### src/rtl/ldst_pkg.sv
// Shared types and constants for the load/store memory responder.
//   ldst_state_t   : responder FSM state (IDLE -> BUSY -> DONE -> IDLE)
//   WORD_W         : data word width
//   CNT_W          : wait-state counter width
//   LDST_BAD_RDATA : read data returned for an out-of-range read
package ldst_pkg;

    localparam int unsigned WORD_W = 16;
    localparam int unsigned CNT_W  = 4;

    localparam logic [WORD_W-1:0] LDST_BAD_RDATA = 16'hDEAD;

    typedef enum logic [1:0] {
        IDLE,
        BUSY,
        DONE
    } ldst_state_t;

endpackage

### src/rtl/ldst_mem_responder_if.sv
// Load/store request port between the pipeline (master) and the memory
// responder (slave).
//   i_ldst_rd / i_ldst_wr   : read / write request, held while waitrequest is high
//   i_ldst_addr             : byte address (bit 0 ignored)
//   i_ldst_wrdata           : write data
//   o_ldst_rddata           : registered read data
//   o_ldst_waitrequest      : requester must hold its request and stall
//   o_ldst_err              : sticky protocol/range error
interface ldst_mem_responder_if;
    import ldst_pkg::*;

    logic              i_ldst_rd;
    logic              i_ldst_wr;
    logic [15:0]       i_ldst_addr;
    logic [WORD_W-1:0] i_ldst_wrdata;
    logic [WORD_W-1:0] o_ldst_rddata;
    logic              o_ldst_waitrequest;
    logic              o_ldst_err;

    modport master (
        output i_ldst_rd,
        output i_ldst_wr,
        output i_ldst_addr,
        output i_ldst_wrdata,
        input  o_ldst_rddata,
        input  o_ldst_waitrequest,
        input  o_ldst_err
    );

    modport slave (
        input  i_ldst_rd,
        input  i_ldst_wr,
        input  i_ldst_addr,
        input  i_ldst_wrdata,
        output o_ldst_rddata,
        output o_ldst_waitrequest,
        output o_ldst_err
    );

endinterface

### src/rtl/ldst_ram.sv
// Word-addressed data RAM for the load/store responder.
//   clk_i   : clock
//   we_i    : synchronous write enable
//   addr_i  : word index (shared by read and write)
//   wdata_i : write data
//   rdata_o : combinational read data at addr_i
// Contents are not reset.
module ldst_ram
    import ldst_pkg::*;
#(
    parameter int unsigned ADDR_W = 8
) (
    input  logic              clk_i,
    input  logic              we_i,
    input  logic [ADDR_W-1:0] addr_i,
    input  logic [WORD_W-1:0] wdata_i,
    output logic [WORD_W-1:0] rdata_o
);

    localparam int unsigned DEPTH = 2 ** ADDR_W;

    logic [WORD_W-1:0] mem_q [DEPTH];

    always_ff @(posedge clk_i) begin
        if (we_i) begin
            mem_q[addr_i] <= wdata_i;
        end
    end

    assign rdata_o = mem_q[addr_i];

endmodule

### src/rtl/ldst_mem_responder.sv
// Memory-side responder for the pipeline load/store port. Accepts one word
// transaction at a time, stalls the requester for WAIT_CYCLES wait states via
// waitrequest, then commits a write to / returns a read from the data RAM.
//   clk    : system clock, rising edge
//   reset  : asynchronous active-low reset
//   bus_io : load/store request port (slave side)
// Optional build macro LDST_RANGE_CHK_EN: addresses with any bit above the RAM
// index set are out of range; writes are dropped, reads return 16'hDEAD, and
// the sticky error flag is raised. Without it the index wraps modulo the depth.
module ldst_mem_responder
    import ldst_pkg::*;
#(
    parameter int unsigned ADDR_W      = 8,
    parameter int unsigned WAIT_CYCLES = 2
) (
    input logic                 clk,
    input logic                 reset,
    ldst_mem_responder_if.slave bus_io
);

    ldst_state_t       state_q;
    logic [CNT_W-1:0]  cnt_q;
    logic              op_wr_q;
    logic              oor_q;
    logic [ADDR_W-1:0] idx_q;
    logic [WORD_W-1:0] wdata_q;
    logic [WORD_W-1:0] rddata_q;
    logic              err_q;

    logic              req;
    logic              both_req;
    logic [15:0]       addr_hi;
    logic              addr_oor;
    logic              commit;
    logic              ram_we;
    logic [WORD_W-1:0] ram_rdata;
    logic              unused_addr_lsb;

    assign req      = bus_io.i_ldst_rd | bus_io.i_ldst_wr;
    assign both_req = bus_io.i_ldst_rd & bus_io.i_ldst_wr;
    assign addr_hi  = bus_io.i_ldst_addr >> (ADDR_W + 1);

    // Byte address bit 0 never selects anything in a word-addressed RAM.
    assign unused_addr_lsb = bus_io.i_ldst_addr[0];

`ifdef LDST_RANGE_CHK_EN
    assign addr_oor = |addr_hi;
`else
    logic unused_addr_hi;
    assign unused_addr_hi = ^addr_hi;
    assign addr_oor       = 1'b0;
`endif

    // Last BUSY cycle: the write lands and read data is captured on this edge.
    assign commit = (state_q == BUSY) && (cnt_q == '0);
    assign ram_we = commit & op_wr_q & ~oor_q;

    always_ff @(posedge clk or negedge reset) begin
        if (!reset) begin
            state_q  <= IDLE;
            cnt_q    <= '0;
            op_wr_q  <= 1'b0;
            oor_q    <= 1'b0;
            idx_q    <= '0;
            wdata_q  <= '0;
            rddata_q <= '0;
            err_q    <= 1'b0;
        end else begin
            unique case (state_q)
                IDLE: begin
                    if (req) begin
                        // Write wins when both strobes are raised together.
                        op_wr_q <= bus_io.i_ldst_wr;
                        oor_q   <= addr_oor;
                        idx_q   <= bus_io.i_ldst_addr[ADDR_W:1];
                        wdata_q <= bus_io.i_ldst_wrdata;
                        cnt_q   <= CNT_W'(WAIT_CYCLES);
                        state_q <= BUSY;
                        if (both_req || addr_oor) begin
                            err_q <= 1'b1;
                        end
                    end
                end
                BUSY: begin
                    if (cnt_q != '0) begin
                        cnt_q <= cnt_q - 1'b1;
                    end else begin
                        state_q <= DONE;
                        if (!op_wr_q) begin
                            rddata_q <= oor_q ? LDST_BAD_RDATA : ram_rdata;
                        end
                    end
                end
                DONE: begin
                    state_q <= IDLE;
                end
                default: begin
                    state_q <= IDLE;
                end
            endcase
        end
    end

    ldst_ram #(
        .ADDR_W (ADDR_W)
    ) u_ram (
        .clk_i   (clk),
        .we_i    (ram_we),
        .addr_i  (idx_q),
        .wdata_i (wdata_q),
        .rdata_o (ram_rdata)
    );

    // Follows the live request so a requester that drops out mid-BUSY sees no stall.
    assign bus_io.o_ldst_waitrequest = req & (state_q != DONE);
    assign bus_io.o_ldst_rddata      = rddata_q;
    assign bus_io.o_ldst_err         = err_q;

endmodule

### src/flat_wrapper.sv
// flat-port wrapper written by rule: the top's interface ports become plain ports
module ldst_mem_responder_flat import ldst_pkg::*;
#(
    parameter int unsigned ADDR_W      = 8,
    parameter int unsigned WAIT_CYCLES = 2
)
  (clk, reset, bus_io_i_ldst_rd, bus_io_i_ldst_wr, bus_io_i_ldst_addr, bus_io_i_ldst_wrdata, bus_io_o_ldst_rddata, bus_io_o_ldst_waitrequest, bus_io_o_ldst_err);
  ldst_mem_responder_if bus_io_i ();
  input logic clk;
  input logic reset;
  input wire logic [$bits(bus_io_i.i_ldst_rd)-1:0] bus_io_i_ldst_rd;
  input wire logic [$bits(bus_io_i.i_ldst_wr)-1:0] bus_io_i_ldst_wr;
  input wire logic [$bits(bus_io_i.i_ldst_addr)-1:0] bus_io_i_ldst_addr;
  input wire logic [$bits(bus_io_i.i_ldst_wrdata)-1:0] bus_io_i_ldst_wrdata;
  output wire logic [$bits(bus_io_i.o_ldst_rddata)-1:0] bus_io_o_ldst_rddata;
  output wire logic [$bits(bus_io_i.o_ldst_waitrequest)-1:0] bus_io_o_ldst_waitrequest;
  output wire logic [$bits(bus_io_i.o_ldst_err)-1:0] bus_io_o_ldst_err;
  assign bus_io_i.i_ldst_rd = bus_io_i_ldst_rd;
  assign bus_io_i.i_ldst_wr = bus_io_i_ldst_wr;
  assign bus_io_i.i_ldst_addr = bus_io_i_ldst_addr;
  assign bus_io_i.i_ldst_wrdata = bus_io_i_ldst_wrdata;
  assign bus_io_o_ldst_rddata = bus_io_i.o_ldst_rddata;
  assign bus_io_o_ldst_waitrequest = bus_io_i.o_ldst_waitrequest;
  assign bus_io_o_ldst_err = bus_io_i.o_ldst_err;
  ldst_mem_responder #(.ADDR_W(ADDR_W), .WAIT_CYCLES(WAIT_CYCLES)) u_core (.clk(clk), .reset(reset), .bus_io(bus_io_i));
endmodule
### config.mk
export PLATFORM = ihp-sg13g2
export DESIGN_NAME = ldst_mem_responder_flat
export DESIGN_NICKNAME = d
export VERILOG_FILES = /design/src/rtl/ldst_pkg.sv /design/src/rtl/ldst_mem_responder_if.sv /design/src/rtl/ldst_ram.sv /design/src/rtl/ldst_mem_responder.sv /design/src/flat_wrapper.sv
export SDC_FILE = /design/constraint.sdc
export NUM_CORES = 2
export LEC_CHECK = 0
export CAP_MARGIN = 0
export CORE_UTILIZATION = 50
export CTS_CLUSTER_DIAMETER = 30
export DETAILED_ROUTE_END_ITERATION = 6
export DONT_BUFFER_PORTS = 1
export PLACE_DENSITY_LB_ADDON = 0.15
export SYNTH_ARGS = -nofsm -noshare
export SYNTH_HDL_FRONTEND = slang
export SYNTH_SLANG_ARGS = --single-unit
### constraint.sdc
create_clock -name clk -period 1.4 [get_ports clk]
set_input_delay 0.07 -clock clk [delete_from_list [all_inputs] [get_ports clk]]
set_output_delay 0.07 -clock clk [all_outputs]
set_load 0.03 [all_outputs]
# ---- Yosys cells after proc, flatten, opt, wreduce, memory -nomap -nowiden
# Memory sizes are Yosys's and may differ from the RTL's. A register that Yosys moved wholly into a read port is not among the register bits.
# Cells that the tools add are included.
dict set report totals {
  register_bits 32
  output_inout_bits 18
  elab_cells 38
  n_memories 1
  ram_bits 4096
  inputBits 36
}
# memory words word_bits read_ports rd_ports_with_merged_regs write_ports line_no
set memory_table {}
lappend memory_table {u_core.u_ram.mem_q 256 16 1 1 1 ldst_ram.sv:22} ;# logic [WORD_W-1:0] mem_q [DEPTH];
dict set report op_classes {
  n_mux 8
  n_eq_ne 5
  reduce_logical 11
  bitwise_logic 6
  add_sub_neg 1
}
# operator n
set ops {}
lappend ops {{$reduce_and A3 Y1} 3}
lappend ops {{$mux W4} 2}
lappend ops {{$pmux W4 S2} 1}
lappend ops {{$ne A2 B2 Y1 const B} 3}
lappend ops {{$logic_not A4 Y1} 1}
lappend ops {{$mux W2} 2}
lappend ops {{$pmux W2 S2} 1}
lappend ops {{$reduce_and A2 Y1} 2}
lappend ops {{$reduce_bool A4 Y1} 1}
lappend ops {{$sub A4 B1 Y4 const B} 1}
lappend ops {{$and A1 B1 Y1} 3}
lappend ops {{$eq A2 B1 Y1 const B} 1}
lappend ops {{$logic_not A2 Y1} 1}
lappend ops {{$mux W1} 2}
lappend ops {{$ne A2 B1 Y1 const B} 1}
lappend ops {{$not A1 Y1} 2}
lappend ops {{$reduce_bool A2 Y1} 1}
lappend ops {{$logic_and A1 B1 Y1} 1}
lappend ops {{$logic_not A1 Y1} 1}
lappend ops {{$or A1 B1 Y1} 1}

# ---- Longest topological paths before layout
dict set report logic_depth {
  word_depth 5
  ltp_mapped 13
  depth_no_buf 8
}

# ---- Cells and area by module
# Synthesis repeated with hierarchy kept, for this count alone.
dict set report hier_totals {
  cells_unflattened 11989
  area_unflattened_um2 356646.2
}
# module cells_per_inst n_inst area_each_um2
set by_module_without_submodules {}
lappend by_module_without_submodules {ldst_ram 11859 1 353115.4}
lappend by_module_without_submodules {ldst_mem_responder 130 1 3530.8}

# ---- Worst setup path after synthesis
# No wires, ideal clock.
dict set report synth_path {
  kind {register to register}
  start {register u_core.idx_q[0]}
  end {register u_core.rddata_q[4] (netlist: u_core.bus_io.o_ldst_rddata[4])}
  required_ps 1277
  setup_time_ps 123
  arrival_ps 1407
  stages_incl_launch_ff 10
  period_less_slack_ps 1530
  path_slack_ps -130
  cell_sequence {dfrbpq_1 > buf_8 > buf_16 > buf_8 > buf_4 > mux4_1 > mux4_1 > a221oi_1 > and4_1 > a21oi_1}
}
# element line_no
set synth_rtl {}
lappend synth_rtl {{from (decl)} ldst_mem_responder.sv:25} ;# logic [ADDR_W-1:0] idx_q;
lappend synth_rtl {{from (signal assigned)} ldst_mem_responder.sv:75} ;# idx_q <= bus_io.i_ldst_addr[ADDR_W:1];
lappend synth_rtl {{to (signal assigned)} ldst_mem_responder.sv:90} ;# rddata_q <= oor_q ? LDST_BAD_RDATA : ram_rdata;
lappend synth_rtl {{to (decl)} ldst_mem_responder.sv:27} ;# logic [WORD_W-1:0] rddata_q;

==> reports/results.ini <==
[sta]
finClkSkew_ps = 22.2
holdWs_ps = 289
rsz0062_at_grt = true
finalSetupViolations = 4123
finalSetupTns_ps = -2191690
setup_ws_ps = -1220
max_freq_ghz = 0.381
finalCritPeriodShare_pct = 187
tightest_slew_ps = 829
fanout_violations = 6
slew_violations = 0
finalHoldViolations = 0
relSlewSlack_pct = 66.9
min_period_ps = 2620

[power]
p_clk_share_pct = 44.0
seqPwrFrac_pct = 33.5
powerDensity_nw_per_um2 = 1060
combPwrFrac_pct = 22.5
power_switching_mw = 122
power.leakage_nw = 19000
p_int_mw = 417
switching_share_pct = 22.7
total_power_mw = 539
ir_worst_vdd_mv = 45.6

[critical_path]
setup.worst_path.start_class = register
required_ps = 1850
cp-end-kind = register
critPathArrivalTime_ps = 3070
worstSetupPathType = reg -> reg
critPathMaxStageDelay_ps = 410
crit_family = buffers and inverters
critPathMaxFanout = 8
cp_cell_sequence = buf_8, buf_16, buf_16, buf_2, buf_2, mux4_1, nand2b_1, o21ai_1, a22oi_1, nand3_1, buf_4, nand3_1, nand4_1, buf_8, a21oi_1
crit_buf_inv = 7
crit_slowest_cell = nand3_1

[finish]
drive_gt1_share_pct = 20.8
multi_input_area_um2 = 132000
syn_to_final_growth_pct = 39.4
regArea_um2 = 203000
nets = 21200
fin_cells = 22000
nFillCells = 28600

[global_route]
grt_util_all_layers_pct = 14.5
grt_pass1_wl_um = 1260000
grt_max_degree = 49
grt_pass1_vias = 138000
antenna_found_initial = 25
overflow = 0

[placement]
hpwl_um = 688000
post-place-cells = 19400
gp_congestion = 0.562
dp_slack_ps = -1670
portBuffers = 0

[yosys]
netlist_area_um2 = 363000
synth-main-ff-cell = dfrbpq_1
synthCells = 12500
yosys.area_share.simple_pct = 2.52
yosysWarnings = 1
yosys-top-cells-area = dfrbpq_1 (56%), mux2_1 (21%), mux4_1 (11%)
synth_top_area_share_pct = 55.9
syn_area_per_cell_um2 = 29.0
synth_cell_type_count = 38
muxShareOfSynthArea_pct = 32.0
synth_xor_xnor_area_share_pct = 0
synth_top_area_cell = dfrbpq_1
synth_compound_area_share_pct = 1.63
synth.most_common_cell = mux2_1
ys_seq_area_share_pct = 55.9
synth_comb_area_leader = multiplexers
synth_commonest_cells = mux2_1 (4251), dfrbpq_1 (4144), mux4_1 (1025)
synth_seq_cells = 4144

[die]
taps = 0
die_w_um = 887
die_h_um = 887
core_um2 = 725000
start_util_pct = 50.1
io_pins = 54
rows = 225
die_area_um2 = 788000

[drt]
drc = 0
drt-initial-drc-count = 7869
ant_nets = 0
wirelength_um = 911000
wire_per_inst_um = 41.4
first_pass_iters = 6
post_drt_via_cell_ratio = 5.85
num_vias = 129000

[status]
violations = fanout limit, setup timing
status = finished with violations

[cts]
cts.clk_slew.worst_paths_ps = 20
cts_max_path_buffers = 5
clk_latency_ps = 590
cts_sinks = 4144
cts-root-buf = buf_16
cts_max_level = 8
cts_tree = built
cts_buffers = 1555

[hold_path]
hp-class = in -> reg

[run]
max-cap-violations = 0

[layout by cell type (no fill, tap or decap), drive strengths merged, types with 5 or more instances in the layout]
cell / netlist / layout
a21o: 14 / 14
a21oi: 82 / 82
a221oi: 71 / 71
a22oi: 175 / 175
and2: 34 / 34
and3: 6 / 6
and4: 9 / 9
antennanp: 0 / 17
buf: 1501 / 6151
dfrbpq: 4144 / 4144
dlygate4sd3: 0 / 52
inv: 18 / 700
mux2: 4251 / 4251
mux4: 1025 / 1025
nand2: 167 / 167
nand2b: 197 / 197
nand3: 117 / 117
nand3b: 5 / 5
nand4: 40 / 40
nor2: 351 / 351
nor2b: 19 / 19
nor3: 49 / 49
nor4: 15 / 15
o21ai: 227 / 227
or2: 11 / 11
tiehi: 1 / 4096
[path summary, 6_finish.rpt]
check	startpoint	end	slack, ps	cells after the start
max in group asynchronous	reset	u_core.bus_io.o_ldst_rddata[14]$_DFFE_PN0P_	-30	4
setup / recovery	u_core.idx_q[0]$_DFFE_PN0P_	u_core.bus_io.o_ldst_rddata[5]$_DFFE_PN0P_	-1220	15
hold / removal	bus_io_i_ldst_addr[5]	u_core.idx_q[4]$_DFFE_PN0P_	290	5
hold reg to reg	u_core.u_ram.mem_q[118][11]$_DFFE_PP_	u_core.u_ram.mem_q[118][11]$_DFFE_PP_	310	1
min in group asynchronous	reset	u_core.wdata_q[13]$_DFFE_PN0P_	410	2
setup reg to reg	u_core.idx_q[0]$_DFFE_PN0P_	u_core.bus_io.o_ldst_rddata[5]$_DFFE_PN0P_	-1220	15
[power by group through the flow]
stage / sequential, mW / clock (mW) / combinational (mW)
6_report: 181 / 237 / 121
5_1_grt: 181 / 243 / 127
4_1_cts: 181 / 237 / 118
3_5_place_dp: 182 / 0 / 116
3_3_place_gp: 181 / 0 / 116
2_1_floorplan: 180 / 0 / 72.2
[stage by stage]
stage               cell area [um2]  utilization [%]
global placement             421000             58.1
detailed placement           421000             58.1
finish                       507000             69.9
global route                 506000             69.9
CTS                          504000             69.6
floorplan                    395000                -
[registers in the layout (all words and copies together), names as in the netlist]
register	cells
u_core.op_wr_q	1
u_core.state_q	2
u_core.idx_q	8
u_core.bus_io.o_ldst_rddata	16
u_core.u_ram.mem_q	4096
u_core.wdata_q	16
u_core.cnt_q	4
u_core.bus_io.o_ldst_err	1
[tightest hold or removal path, stage by stage]
cell and delay [ps]:
dlygate4sd3_1 350, nand2_1 60, buf_2 130, o21ai_1 110
buf_2 90
[cell type report]
class / instances / share of cell area (%)
antenna: 17 / 0.0183
timing repair buffer: 4438 / 12.0
inverter: 18 / 0.0215
multi-input combinational: 6869 / 26.0
clock buffer: 1765 / 15.1
tie: 4096 / 5.87
clock inverter: 682 / 0.885
sequential: 4144 / 40.1
[layer usage]
| metal | GRT usage [%] | wire length [um] | vias up |
|---|---|---|---|
| Metal5 | 0.131 | 3400 | - |
| Metal4 | 1.02 | 39700 | 165 |
| Metal3 | 24.7 | 421000 | 3018 |
| Metal2 | 32.9 | 447000 | 61000 |
| Metal1 | - | - | 64700 |
[logic make-up (layout without fill, tap and decap cells)]
| group | Yosys count | count (layout) |
|---|---|---|
| DFF | 4144 | 4144 |
| AOI/OAI and AO/OA | 569 | 569 |
| other | 1 | 4113 |
| muxes | 5276 | 5276 |
| buffers and inverters | 1519 | 6903 |
| and+or+nand+nor | 1024 | 1024 |
[timing repair]
action | CTS | global route
setup buffers | 26 | 47
pin swaps | 32 | 77
endpoints found under the setup margin | 4131 | 4132
gates resized for setup | 122 | 229
endpoints found under the hold margin | 79 | 0
hold buffers | 52 | 0
(Power assumes the default switching activity.)
